### src/rtl/imem_loader.sv
// Byte-serial host writer for the instruction memory; holds the core while loading.
// Optional trailing-checksum verification is enabled by defining IMEM_LOADER_CHECKSUM_EN.
module imem_loader #(
    parameter int IMEM_SZ = 16,
    parameter int INST_W  = 8,
    parameter int ADDR_W  = 4
) (
    input  logic              clk,
    input  logic              rst_n,
    input  logic              load_en_in,
    input  logic              strobe_in,
    input  logic [INST_W-1:0] data_in,
    output logic              wr_en_out,
    output logic [ADDR_W-1:0] wr_addr_out,
    output logic [INST_W-1:0] wr_data_out,
    output logic              cpu_hold_out,
    output logic              cpu_restart_out,
    output logic              done_out,
    output logic [ADDR_W:0]   count_out,
    output logic              error_out
);

`ifdef IMEM_LOADER_CHECKSUM_EN
    typedef enum logic [1:0] {IDLE, LOAD, CHECK, DONE} state_t;
`else
    typedef enum logic [1:0] {IDLE, LOAD, DONE} state_t;
`endif

    localparam logic [ADDR_W:0] FULL = (ADDR_W+1)'(IMEM_SZ);

    state_t state, state_d;

    logic load_s1, load_s2;
    logic stb_s1, stb_s2, stb_s3;
    logic strobe_rise;

    logic [ADDR_W-1:0] addr, addr_d;
    logic [ADDR_W:0]   count_d;
    logic [ADDR_W:0]   count_inc;
    logic              wr_en_d, hold_d, restart_d, done_d;
    logic [ADDR_W-1:0] wr_addr_d;
    logic [INST_W-1:0] wr_data_d;

`ifdef IMEM_LOADER_CHECKSUM_EN
    logic [INST_W-1:0] sum, sum_d;
    logic [INST_W-1:0] sum_total;
    logic              err_d;
`endif

    // Host pins are asynchronous; the third strobe flop gives a clean rising edge.
    always_ff @(posedge clk or negedge rst_n) begin
        if (!rst_n) begin
            load_s1 <= 1'b0;
            load_s2 <= 1'b0;
            stb_s1  <= 1'b0;
            stb_s2  <= 1'b0;
            stb_s3  <= 1'b0;
        end else begin
            load_s1 <= load_en_in;
            load_s2 <= load_s1;
            stb_s1  <= strobe_in;
            stb_s2  <= stb_s1;
            stb_s3  <= stb_s2;
        end
    end

    assign strobe_rise = stb_s2 & ~stb_s3;
    assign count_inc   = (count_out == FULL) ? count_out : count_out + 1'b1;

`ifdef IMEM_LOADER_CHECKSUM_EN
    assign sum_total = sum + data_in;
`endif

    always_ff @(posedge clk or negedge rst_n) begin
        if (!rst_n) begin
            state           <= IDLE;
            addr            <= '0;
            count_out       <= '0;
            wr_en_out       <= 1'b0;
            wr_addr_out     <= '0;
            wr_data_out     <= '0;
            cpu_hold_out    <= 1'b0;
            cpu_restart_out <= 1'b0;
            done_out        <= 1'b0;
`ifdef IMEM_LOADER_CHECKSUM_EN
            sum             <= '0;
            error_out       <= 1'b0;
`endif
        end else begin
            state           <= state_d;
            addr            <= addr_d;
            count_out       <= count_d;
            wr_en_out       <= wr_en_d;
            wr_addr_out     <= wr_addr_d;
            wr_data_out     <= wr_data_d;
            cpu_hold_out    <= hold_d;
            cpu_restart_out <= restart_d;
            done_out        <= done_d;
`ifdef IMEM_LOADER_CHECKSUM_EN
            sum             <= sum_d;
            error_out       <= err_d;
`endif
        end
    end

`ifndef IMEM_LOADER_CHECKSUM_EN
    assign error_out = 1'b0;
`endif

    always_comb begin
        state_d   = state;
        addr_d    = addr;
        count_d   = count_out;
        wr_en_d   = 1'b0;
        wr_addr_d = wr_addr_out;
        wr_data_d = wr_data_out;
        hold_d    = cpu_hold_out;
        restart_d = 1'b0;
        done_d    = done_out;
`ifdef IMEM_LOADER_CHECKSUM_EN
        sum_d     = sum;
        err_d     = error_out;
`endif
        unique case (state)
            IDLE: begin
                if (load_s2) begin
                    state_d = LOAD;
                    addr_d  = '0;
                    count_d = '0;
                    done_d  = 1'b0;
                    hold_d  = 1'b1;
`ifdef IMEM_LOADER_CHECKSUM_EN
                    sum_d   = '0;
                    err_d   = 1'b0;
`endif
                end
            end
            LOAD: begin
                if (!load_s2) begin
                    state_d   = IDLE;
                    hold_d    = 1'b0;
                    restart_d = 1'b1;
                end else if (strobe_rise) begin
                    wr_en_d   = 1'b1;
                    wr_addr_d = addr;
                    wr_data_d = data_in;
                    addr_d    = addr + 1'b1;
                    count_d   = count_inc;
`ifdef IMEM_LOADER_CHECKSUM_EN
                    sum_d     = sum_total;
                    if (count_inc == FULL) state_d = CHECK;
`else
                    if (count_inc == FULL) begin
                        state_d = DONE;
                        done_d  = 1'b1;
                    end
`endif
                end
            end
`ifdef IMEM_LOADER_CHECKSUM_EN
            CHECK: begin
                if (!load_s2) begin
                    state_d   = IDLE;
                    hold_d    = 1'b0;
                    restart_d = 1'b1;
                end else if (strobe_rise) begin
                    // Checksum byte closes the image; it never reaches imem.
                    state_d = DONE;
                    done_d  = 1'b1;
                    err_d   = (sum_total != '0);
                end
            end
`endif
            DONE: begin
                if (!load_s2) begin
                    state_d   = IDLE;
                    hold_d    = 1'b0;
                    restart_d = 1'b1;
                end
            end
            default: state_d = IDLE;
        endcase
    end

endmodule

### config.mk
export PLATFORM = ihp-sg13g2
export DESIGN_NAME = imem_loader
export DESIGN_NICKNAME = d
export VERILOG_FILES = /design/src/rtl/imem_loader.sv
export SDC_FILE = /design/constraint.sdc
export NUM_CORES = 1
export LEC_CHECK = 0
export ABC_AREA = 0
export ABC_CLOCK_PERIOD_IN_PS = 900
export BUFFER_PORTS_ARGS = -buffer_cell sg13g2_buf_2
export CORE_MARGIN = 22
export CORE_UTILIZATION = 47
export DETAILED_ROUTE_END_ITERATION = 7
export PLACE_DENSITY = 0.76
export SYNTH_ARGS = -nofsm -noshare
export SYNTH_HDL_FRONTEND = slang
export SYNTH_SLANG_ARGS = --single-unit
### constraint.sdc
create_clock -name clk -period 0.9 [get_ports clk]
set_input_delay 0.225 -clock clk [delete_from_list [all_inputs] [get_ports clk]]
set_output_delay 0.225 -clock clk [all_outputs]
set_load 0.02 [all_outputs]
# ---- After elaboration in Yosys (flattened, before gate mapping)
# Cells that the tools add are included.
dict set report classes {
  n_eq_ne 12
  n_bitwise 2
  add_sub_neg 2
  muxes 28
  reduce_logical 9
}
# cell n
set op_table {}
lappend op_table {{$mux 5} 4}
lappend op_table {{$mux 4} 3}
lappend op_table {{$ne 2x2->1 const B} 6}
lappend op_table {{$mux 1} 11}
lappend op_table {{$eq 5x5->1 const B} 2}
lappend op_table {{$mux 2} 5}
lappend op_table {{$pmux 5 s2} 1}
lappend op_table {{$pmux 4 s2} 1}
lappend op_table {{$reduce_and 4->1} 2}
lappend op_table {{$ne 3x3->1 const B} 2}
lappend op_table {{$pmux 2 s3} 1}
lappend op_table {{$reduce_and 3->1} 2}
lappend op_table {{$add 5x1->5 const B} 1}
lappend op_table {{$reduce_and 5->1} 1}
lappend op_table {{$add 4x1->4 const B} 1}
lappend op_table {{$pmux 1 s2} 2}
lappend op_table {{$reduce_bool 2->1} 2}
lappend op_table {{$eq 2x1->1 const B} 1}
lappend op_table {{$eq 2x2->1 const B} 1}
lappend op_table {{$logic_not 2->1} 1}
lappend op_table {{$reduce_or 2->1} 1}
lappend op_table {{$and 1x1->1} 1}
lappend op_table {{$not 1->1} 1}
dict set report word_totals {
  word_cells 67
  regBits 32
}

# ---- Longest topological paths before layout
# Gate-level depths: netlist of run 1.
dict set report depth {
  depth_word 7
  mapped_depth 5
  mapped_depth_nobuf 4
}

# ---- Worst setup path after synthesis of run 1
# No wires, ideal clock.
dict set report synth_timing {
  path_type {register to register}
  startpoint {register count_out[0]}
  endpoint {register count_out[4]}
  setup_ns 0.118
  t_arrival_ns 0.818
  synth_period_minus_slack_ns 0.935
  path_stages_with_launch 6
  setup_slack_ns -0.035
  cell_sequence {dfrbpq_1 -> buf_8 -> nand4_1 -> or4_1 -> a21oi_1 -> a21o_1}
}
dict set report synth_via {
  elab_chain_len 5
}
# item line_no
set synth_rtl {}
lappend synth_rtl {{start, declared} 19} ;# output logic [ADDR_W:0] count_out,
lappend synth_rtl {{start signal, assigned} 92} ;# count_out <= count_d;
lappend synth_rtl {{$add 5x1->5 / $eq 5x5->1 (equally long branches)} 68} ;# assign count_inc = (count_out == FULL) ? count_out : count_out + 1'b1;
lappend synth_rtl {{$mux 5 *} 68}
lappend synth_rtl {{$mux 5 *} 143} ;# end else if (strobe_rise) begin
lappend synth_rtl {{$mux 5 *} 139} ;# if (!load_s2) begin
lappend synth_rtl {{$pmux 5 s2 *} 124} ;# unique case (state)
# Every way passes the cells marked *; elsewhere a longest branch is shown, timed or not. The select of a mux whose other input is x is not followed.
# A chain may end at the register's enable or synchronous reset.

# ---- Worst setup path in the final report of run 1
dict set report layout_timing {
  startpoint {register state[1]}
  endpoint {register wr_data_out[4]}
}
dict set report layout_via {
  elab_chain_len 2
}
# item line_no
set layout_rtl {}
lappend layout_rtl {{start, declared} 31} ;# state_t state, state_d;
lappend layout_rtl {{start signal, assigned} 90} ;# state <= state_d;
lappend layout_rtl {{$eq 2x1->1} 124}
lappend layout_rtl {{$reduce_and 3->1 (no line)} -}
lappend layout_rtl {{end signal, assigned} 95} ;# wr_data_out <= wr_data_d;
lappend layout_rtl {{end, declared} 15} ;# output logic [INST_W-1:0] wr_data_out,
# No other way between the ends.

==> results of run 1 <==
[power groups by stage]
stage	sequential [mW]	clock, mW	combinational (mW)
after floorplan	2.39	0	0.168
after detailed placement	2.31	0	0.472
final	2.29	0.804	0.511
after global routing	2.31	0.891	0.553
after global placement	2.30	0	0.459
after CTS	2.29	0.822	0.480
[cells by family after synthesis]
group,synth area share (%)
mux,10.5
flops,64.7
simple gates,12.9
compound gates,7.49
xor+xnor,1.20
buf+inv,2.92
other cells,0.300
[per-stage QoR]
step / area, µm² / worst slack [ns] / TNS [ns] / std cells
after floorplan: 2420 / 0.0125 / 0 / 109
after global routing: 3110 / -0.0883 / -1.28 / 178
after detailed placement: 2810 / -0.00665 / -0.0204 / 156
after global placement: 2810 / 0.0244 / 0 / 156
final: 3110 / -0.0305 / -0.193 / 178
after CTS: 3000 / -0.0206 / -0.113 / 172
[sequential cells by signal, summed over array words and instances (netlist names)]
signal and cells:
stb_s2 1, count_out 5, wr_addr_out 4, addr 4, state 2, wr_data_out 8
stb_s3 1, load_s2 1, stb_s1 1, wr_en_out 1, cpu_hold_out 1, done_out 1
cpu_restart_out 1, load_s1 1
[cells in the mapped netlist]
master / count / area share [%]
mux2_1: 14 / 10
nor2b_1: 3 / 1.1
o21ai_1: 11 / 4.1
nand4_1: 2 / 0.90
nand2_1: 3 / 0.90
dfrbpq_1: 32 / 65
nor3_1: 1 / 0.37
buf_1: 1 / 0.30
a21oi_1: 6 / 2.2
nand2b_1: 3 / 1.1
and2_1: 3 / 1.1
nand3_1: 2 / 0.75
tielo: 1 / 0.30
a21oi_2: 1 / 0.60
xnor2_1: 2 / 1.2
or4_1: 1 / 0.60
buf_8: 1 / 0.97
a21o_1: 1 / 0.52
inv_1: 4 / 0.90
and3_1: 1 / 0.52
nand2b_2: 2 / 1.2
nor3_2: 1 / 0.67
or3_1: 1 / 0.52
nor2_1: 9 / 2.7
buf_2: 2 / 0.75
or2_1: 1 / 0.37
[per-layer routing]
layer,wire [µm],part of all wire [%]
Metal4,93,2.1
Metal2,2430,54
Metal3,1940,43
Metal5,0,0
[area by class of cell]
class / instances / area share (%)
clock buffers: 16 / 5.83
multi-input cells: 68 / 24.9
flip-flops and latches: 32 / 50.5
inverters: 4 / 0.699
repair buffers: 57 / 17.8
tie cells: 1 / 0.233
[critical path, delay by kind of cell, from the launching register on]
kind                   cells  cell delay, ns
DFF                        1            0.18
and+or+nand+nor            2            0.27
buffers and inverters      2            0.20
muxes                      1            0.16
[final timing paths]
| path | startpoint | end | slack [ns] | cells past startpoint |
|---|---|---|---|---|
| min in group asynchronous | rst_n | cpu_hold_out$_DFFE_PN0P_ | 0.24 | 1 |
| max in group asynchronous | rst_n | count_out[1]$_DFFE_PN0P_ | 0.46 | 2 |
| max reg2reg | state[1]$_DFFE_PN0P_ | wr_data_out[4]$_DFFE_PN0P_ | -0.03 | 5 |
| min reg2reg | stb_s1$_DFF_PN0_ | stb_s2$_DFF_PN0_ | 0.20 | 0 |
| max | state[1]$_DFFE_PN0P_ | wr_data_out[4]$_DFFE_PN0P_ | -0.03 | 5 |
| min | load_en_in | load_s1$_DFF_PN0_ | 0.09 | 1 |
[what timing repair did]
item                                    CTS  global route
gates resized for setup                   4             9
endpoints found under the setup margin   15            23
pin swaps                                 0             6
setup buffers                             0             6
gates cloned                              0             0
==> flow_metrics.py, run 1 <==
metrics = {
    "worst_setup_path": {
        "cp_max_fo": 6,
        "crit_type": "flop to flop",
        "critPathRequiredTime_ns": 1.00,
        "cp.arrival_ns": 1.03,
        "endpoint_kind": "flop",
        "worst_path_largest_cell_delay_ns": 0.18,
        "cell_by_cell_listing_of_the_critical_path": "nand2b_2, nor3_2, buf_2, buf_8, mux2_1",
        "crit_slowest_cell": "dfrbpq_1",
        "critPathLaunchType": "flop",
    },
    "timing": {
        "fin_crit_ns": 0.930,
        "rsz_0062_raised_after_global_routing": "yes",
        "fin_worst_skew_ns": 0.00237,
        "timing.fmax_mhz": 1070,
        "final_hold_viol_count": 0,
        "fanout_violations": 0,
        "setup_viol": 12,
        "worst_pin_slew_ns": 0.145,
        "holdWs_ns": 0.0884,
        "worst_slack_ns": -0.0305,
        "slew_headroom_pct": 94.2,
        "finalCritPeriodShare_pct": 103,
        "finalMaxSlewViolations": 0,
    },
    "global_route": {
        "grt.metal2_usage_pct": 12.5,
        "grt_start_max_net_pins": 9,
        "overflow": 0,
        "first_global_vias": 1018,
        "grt_antenna_before_repair": 0,
        "gr-usage-metal3_pct": 7.05,
        "grtUsageTotal_pct": 4.71,
        "grt-busiest-layer": "Metal2",
        "grt_pass1_wl_mm": 6.75,
        "grtUsagemetal4_pct": 0,
    },
    "synthesis": {
        "number_of_synthesis_warnings": 1,
        "synthCells": 109,
        "postSynthAreaPerCell_um2": 22.2,
        "synth_cell_type_count": 26,
        "proportion_of_synthesized_chip_area_in_sequential_cells_pct": 64.7,
        "syn-cell-area_mm2": 0.00242,
        "synth.ff_latch_count": 32,
        "synth_nets": 121,
    },
    "clock_network": {
        "ctsLongestPathBuffers": 2,
        "cts_num_sinks": 32,
        "cts_tree": "built",
        "hold_buffers": 0,
        "worstSkewPairLatency_ns": 0.22,
        "tritoncts.num_buffers": 9,
        "h-tree-depth": 3,
        "worst_setup_hold_path_clk_slew_ns": 0.04,
        "clock_tree.root_cell": "buf_4",
    },
    "routing": {
        "wire_per_inst_um": 25.1,
        "route.final.wire_length_mm": 4.47,
        "dr.first_iter.drc_count": 126,
        "vias_per_cell": 5.60,
        "via_count": 996,
        "route.antenna.remaining_nets": 0,
        "drt_pass_1_iters": 4,
        "drcViolationCount": 0,
    },
    "final_layout": {
        "num-nets-final": 185,
        "most-common-layout-cells": "buf_2, dfrbpq_1, buf_1",
        "post_route_cells_drive_above_1_share_pct": 34.3,
        "seqCellArea_mm2": 0.00157,
        "layout-area-overhead-vs-synth_pct": 28.5,
        "utilization_pct": 64.0,
        "footprint_of_the_multi_input_gates_um2": 777,
        "antenna_cells": 0,
        "fillerInstances": 233,
        "layout_commonest_cell": "buf_2",
    },
    "floorplan": {
        "chip_height_um": 116,
        "initial_utilization_pct": 49.8,
        "die_w_um": 116,
        "tapCellCount": 0,
        "placement_rows": 18,
        "floorplan.core_area_mm2": 0.00487,
        "pin_count": 34,
        "die_area_mm2": 0.0134,
    },
    "pwr": {
        "vdd.ir_drop.worst_mv": 4.84,
        "p_switching_mw": 0.703,
        "combinationalPowerShare_pct": 14.2,
        "power.internal_mw": 2.91,
        "p_leak_nw": 133,
        "total_power_mw": 3.61,
        "p_seq_share_pct": 63.6,
        "clock_power_share_pct": 22.3,
        "total_power_density_per_cell_area_mw_per_mm2": 1160,
        "p_sw_share_pct": 19.5,
    },
    "placed_design": {
        "numPortBuffers": 32,
        "gp_congestion": 0.528,
        "hpwl_mm": 3.34,
    },
    "hold_path": {
        "hold_wc_path_type": "input pin to flop",
    },
    "job": {
        "drv.max_cap_violation_count": 0,
    },
    "status": {
        "outcome": "complete, but fails checks",
        "violations": "setup timing",
    },
}
Power figures use the tool's default switching activity.
==> run 2, diff against run 1 <==
--- a/config.mk
+++ b/config.mk
@@ -8,7 +8,7 @@
 export ABC_AREA = 0
 export ABC_CLOCK_PERIOD_IN_PS = 900
 export BUFFER_PORTS_ARGS = -buffer_cell sg13g2_buf_2
-export CORE_MARGIN = 22
+export CORE_MARGIN = 24
 export CORE_UTILIZATION = 47
 export DETAILED_ROUTE_END_ITERATION = 7
 export PLACE_DENSITY = 0.76
==> flow_metrics.py, run 2 (synthesis results as in run 1) <==
metrics = {
    "final_layout": {
        "most-common-layout-cells": "buf_2, dfrbpq_1, buf_1",
        "post_route_cells_drive_above_1_share_pct": 36.5,
        "layout-area-overhead-vs-synth_pct": 30.9,
        "utilization_pct": 65.1,
        "reg.largest.list": "wr_data_out (8), count_out (5)",
        "antenna_cells": 0,
        "layout_commonest_cell": "buf_2",
        "num-nets-final": 185,
        "largest_reg_flops": 8,
        "largest-register": "wr_data_out",
    },
    "pwr": {
        "vdd.ir_drop.worst_mv": 7.43,
        "p_leak_nw": 133,
        "total_power_density_per_cell_area_mw_per_mm2": 1150,
    },
    "clock_network": {
        "worstSkewPairLatency_ns": 0.22,
        "clock_tree.root_cell": "buf_4",
        "cts_num_sinks": 32,
        "worst_setup_hold_path_clk_slew_ns": 0.04,
        "h-tree-depth": 3,
        "hold_buffers": 0,
        "cts_tree": "built",
        "ctsLongestPathBuffers": 2,
        "tritoncts.num_buffers": 9,
    },
    "placed_design": {
        "hpwl_mm": 3.43,
        "numPortBuffers": 32,
        "gp_congestion": 0.531,
    },
    "routing": {
        "dr.first_iter.drc_count": 96,
        "vias_per_cell": 5.69,
        "via_count": 1013,
        "drt_pass_1_iters": 4,
        "wire_per_inst_um": 25.7,
        "drcViolationCount": 0,
        "route.final.wire_length_mm": 4.57,
        "route.antenna.remaining_nets": 0,
    },
    "floorplan": {
        "die_area_mm2": 0.0143,
        "die_w_um": 120,
        "placement_rows": 18,
        "initial_utilization_pct": 49.8,
        "chip_height_um": 120,
        "tapCellCount": 0,
        "floorplan.core_area_mm2": 0.00487,
        "pin_count": 34,
    },
    "timing": {
        "slew_headroom_pct": 90.2,
        "worst_pin_slew_ns": 0.245,
        "setup_viol": 9,
        "final_hold_viol_count": 0,
        "holdWs_ns": 0.0915,
        "fin_worst_skew_ns": 0.00242,
        "finalMaxSlewViolations": 0,
        "worst_slack_ns": -0.0276,
        "timing.fmax_mhz": 1080,
        "fanout_violations": 0,
        "rsz_0062_raised_after_global_routing": "yes",
        "fin_crit_ns": 0.928,
        "finalCritPeriodShare_pct": 103,
    },
    "worst_setup_path": {
        "crit_slowest_cell": "dfrbpq_1",
        "endpoint_kind": "flop",
        "cp.arrival_ns": 1.03,
        "critPathLaunchType": "flop",
        "worst_path_largest_cell_delay_ns": 0.17,
        "cell_by_cell_listing_of_the_critical_path": "nand2b_2, nor3_2, buf_2, buf_8, mux2_1",
        "crit_type": "flop to flop",
        "cp_max_fo": 6,
        "worst_path_bufs_invs": 2,
        "path_delay_family": "simple AND/OR/NAND/NOR gates",
        "critPathRequiredTime_ns": 1.00,
    },
    "global_route": {
        "grt_antenna_before_repair": 0,
        "grtUsageTotal_pct": 4.59,
        "grt_start_max_net_pins": 9,
        "grt_pass1_wl_mm": 6.93,
        "overflow": 0,
        "first_global_vias": 1019,
    },
    "hold_path": {
        "hold_wc_path_type": "input pin to flop",
    },
    "status": {
        "violations": "setup timing",
        "outcome": "complete, but fails checks",
    },
    "job": {
        "drv.max_cap_violation_count": 0,
    },
}
run 2: area by class of cell:
class / instances / area [µm²]
fill: 219 / 1700
clock buffer: 16 / 181
sequential: 32 / 1570
multi-input combinational: 68 / 789
timing repair buffer: 57 / 595
inverter: 4 / 21.8
tie: 1 / 7.26
run 2: path summary, 6_finish.rpt:
path	slack, ns	to	startpoint	cells past startpoint
hold / removal	0.09	stb_s1$_DFF_PN0_	strobe_in	1
min in group asynchronous	0.23	stb_s1$_DFF_PN0_	rst_n	1
setup reg to reg	-0.03	wr_data_out[4]$_DFFE_PN0P_	stb_s3$_DFF_PN0_	5
max in group asynchronous	0.26	wr_data_out[1]$_DFFE_PN0P_	rst_n	3
hold reg to reg	0.20	load_s2$_DFF_PN0_	load_s1$_DFF_PN0_	0
setup / recovery	-0.03	wr_data_out[4]$_DFFE_PN0P_	stb_s3$_DFF_PN0_	5
run 2: stage by stage:
step	TNS [ns]	cell area [µm²]	std cells	setup slack, ns	total power [mW]
6_report	-0.150	3170	178	-0.0276	3.63
5_1_grt	-0.850	3170	178	-0.0730	3.78
4_1_cts	-0.00851	3040	174	-0.00414	3.60
3_5_place_dp	-0.0131	2820	156	-0.00960	2.78
3_3_place_gp	0	2820	155	0.0259	2.76
2_1_floorplan	0	2420	109	0.0125	2.55
run 2: report_power, final:
group          internal [mW]  total (mW)  switching (mW)
combinational          0.268       0.527           0.259
sequential              2.20        2.30          0.0990
clock                  0.453       0.806           0.353
run 2: what timing repair did:
item	CTS	global route
resized for setup	3	14
setup buffers	2	5
hold endpoints to repair	0	0
setup endpoints to repair	14	24
pin swaps	2	3
run 2: worst reg2reg max path: cells and delay by family, from the launching register on:
kind	cells	stage delay, ns
DFF	1	0.17
buffers and inverters	2	0.23
muxes	1	0.16
and+or+nand+nor	2	0.26
run 2: routing by layer:
metal	vias up	routed length [µm]	global-route usage (%)	part of all wire, %
Metal5	-	0	0	0
Metal4	0	106	0	2.3
Metal3	26	2120	7.27	46
Metal2	455	2350	11.6	51
Metal1	532	-	-	-
==> run 3, diff against run 2 <==
--- a/config.mk
+++ b/config.mk
@@ -8,7 +8,6 @@
 export ABC_AREA = 0
 export ABC_CLOCK_PERIOD_IN_PS = 900
 export BUFFER_PORTS_ARGS = -buffer_cell sg13g2_buf_2
-export CORE_MARGIN = 24
 export CORE_UTILIZATION = 47
 export DETAILED_ROUTE_END_ITERATION = 7
 export PLACE_DENSITY = 0.76
==> flow_metrics.py, run 3 (synthesis results as in run 1) <==
metrics = {
    "status": {
        "outcome": "complete, but fails checks",
        "violations": "setup timing",
    },
    "floorplan": {
        "floorplan.core_area_mm2": 0.00487,
        "pin_count": 34,
        "die_area_mm2": 0.0114,
        "placement_rows": 18,
        "die_w_um": 107,
        "chip_height_um": 107,
        "initial_utilization_pct": 49.8,
        "tapCellCount": 0,
    },
    "routing": {
        "drcViolationCount": 0,
        "via_count": 1021,
        "wire_per_inst_um": 23.3,
        "route.antenna.remaining_nets": 0,
        "vias_per_cell": 5.67,
        "route.final.wire_length_mm": 4.20,
        "dr.first_iter.drc_count": 103,
        "drt_pass_1_iters": 4,
    },
    "final_layout": {
        "largest_reg_flops": 8,
        "num-nets-final": 187,
        "layout_commonest_cell": "buf_2",
        "largest-register": "wr_data_out",
        "post_route_cells_drive_above_1_share_pct": 36.7,
        "final-instance-count-excl-fill": 180,
        "fillerInstances": 229,
        "antenna_cells": 0,
        "reg.largest.list": "wr_data_out (8), count_out (5)",
        "most-common-layout-cells": "buf_2, dfrbpq_1, buf_1",
        "layout-area-overhead-vs-synth_pct": 29.1,
    },
    "clock_network": {
        "cts_num_sinks": 32,
        "worstSkewPairLatency_ns": 0.21,
        "cts_tree": "built",
        "worst_setup_hold_path_clk_slew_ns": 0.04,
        "tritoncts.num_buffers": 9,
        "h-tree-depth": 3,
        "clock_tree.root_cell": "buf_4",
        "ctsLongestPathBuffers": 2,
    },
    "pwr": {
        "p_seq_share_pct": 64.2,
        "p_switching_mw": 0.692,
        "power.internal_mw": 2.89,
        "total_power_density_per_cell_area_mw_per_mm2": 1140,
        "p_sw_share_pct": 19.3,
        "combinationalPowerShare_pct": 13.6,
        "clock_power_share_pct": 22.2,
        "p_leak_nw": 132,
        "vdd.ir_drop.worst_mv": 5.83,
    },
    "placed_design": {
        "numPortBuffers": 32,
        "cell_total_after_placement": 157,
        "hpwl_mm": 3.09,
        "gp_congestion": 0.474,
    },
    "worst_setup_path": {
        "cp.arrival_ns": 1.03,
        "critPathRequiredTime_ns": 0.99,
        "critical_path.startpoint": "state[1]$_DFFE_PN0P_",
        "timing.reg2reg.worst_path_depth": 5,
        "critPathLaunchType": "flop",
        "cp_max_fo": 8,
        "endpoint_kind": "flop",
        "source_of_the_worst_register_to_register_timing_path": "state[1]$_DFFE_PN0P_",
        "crit_type": "flop to flop",
    },
    "timing": {
        "finalMaxSlewViolations": 0,
        "finalCritPeriodShare_pct": 105,
        "worst_slack_ns": -0.0406,
        "fanout_violations": 0,
        "holdWs_ns": 0.0949,
        "fin_worst_skew_ns": 0.00660,
        "slew_headroom_pct": 91.7,
        "timing.fmax_mhz": 1060,
        "rsz_0062_raised_after_global_routing": "yes",
        "fin_crit_ns": 0.941,
        "worst_pin_slew_ns": 0.209,
        "final_hold_viol_count": 0,
        "setup_viol": 12,
    },
    "global_route": {
        "overflow": 0,
        "first_global_vias": 973,
        "grt_pass1_wl_mm": 6.30,
        "grt_start_max_net_pins": 9,
        "grt_antenna_before_repair": 0,
        "grtUsageTotal_pct": 5.27,
    },
    "hold_path": {
        "hold_path_depth": 1,
        "min-delay-start": "load_en_in",
        "hold_wc_path_type": "input pin to flop",
    },
    "job": {
        "drv.max_cap_violation_count": 0,
    },
}
[run 3: layout make-up]
class,count,area (µm²),share of cell area (%)
Inverter,4,21.8,0.696
Clock buffer,16,181,5.80
Timing Repair Buffer,59,543,17.4
Multi-Input combinational cell,68,798,25.5
Tie cell,1,7.26,0.232
Sequential cell,32,1570,50.4
[run 3: power groups by stage]
stage | clock, mW | sequential, mW | combinational (mW)
global placement | 0 | 2.31 | 0.445
global route | 0.876 | 2.31 | 0.528
CTS | 0.812 | 2.29 | 0.474
finish | 0.796 | 2.30 | 0.486
floorplan | 0 | 2.39 | 0.168
detailed placement | 0 | 2.31 | 0.464
[run 3: worst max-delay path: stages (launching register included)]
cell and delay, ns:
dfrbpq_1 0.18, nand2b_2 0.14, nor3_2 0.14, buf_2 0.11, buf_8 0.08, mux2_1 0.16
[run 3: metrics by stage]
stage	area, µm²	setup slack (ns)	util, %	TNS, ns	power (mW)
finish	3130	-0.0406	64.2	-0.380	3.58
global route	3130	-0.0864	64.2	-1.10	3.72
CTS	3010	-0.0183	61.9	-0.115	3.58
detailed placement	2820	-0.0352	57.9	-0.235	2.78
global placement	2820	0.00659	57.9	0	2.75
floorplan	2420	0.0125	-	0	2.55
[run 3: layer usage]
metal	global-route usage (%)	part of all wire, %	vias to the layer above	wire [µm]
Metal5	0	0	-	0
Metal4	0	4.6	0	193
Metal3	7.56	43	40	1810
Metal2	14.4	52	449	2190
Metal1	-	-	532	-
[run 3: repair_timing]
action,4_1_cts,5_1_grt
pin swaps,2,4
hold buffers,0,0
setup endpoints to repair,13,25
resized for setup,4,11
setup buffers,0,7
[run 3: final timing paths]
kind,to,slack [ns]
max reg2reg,wr_data_out[7]$_DFFE_PN0P_,-0.04
max in group asynchronous,wr_data_out[0]$_DFFE_PN0P_,0.38
max,wr_data_out[7]$_DFFE_PN0P_,-0.04
min,load_s1$_DFF_PN0_,0.09
min in group asynchronous,load_s1$_DFF_PN0_,0.23
min reg2reg,load_s2$_DFF_PN0_,0.20
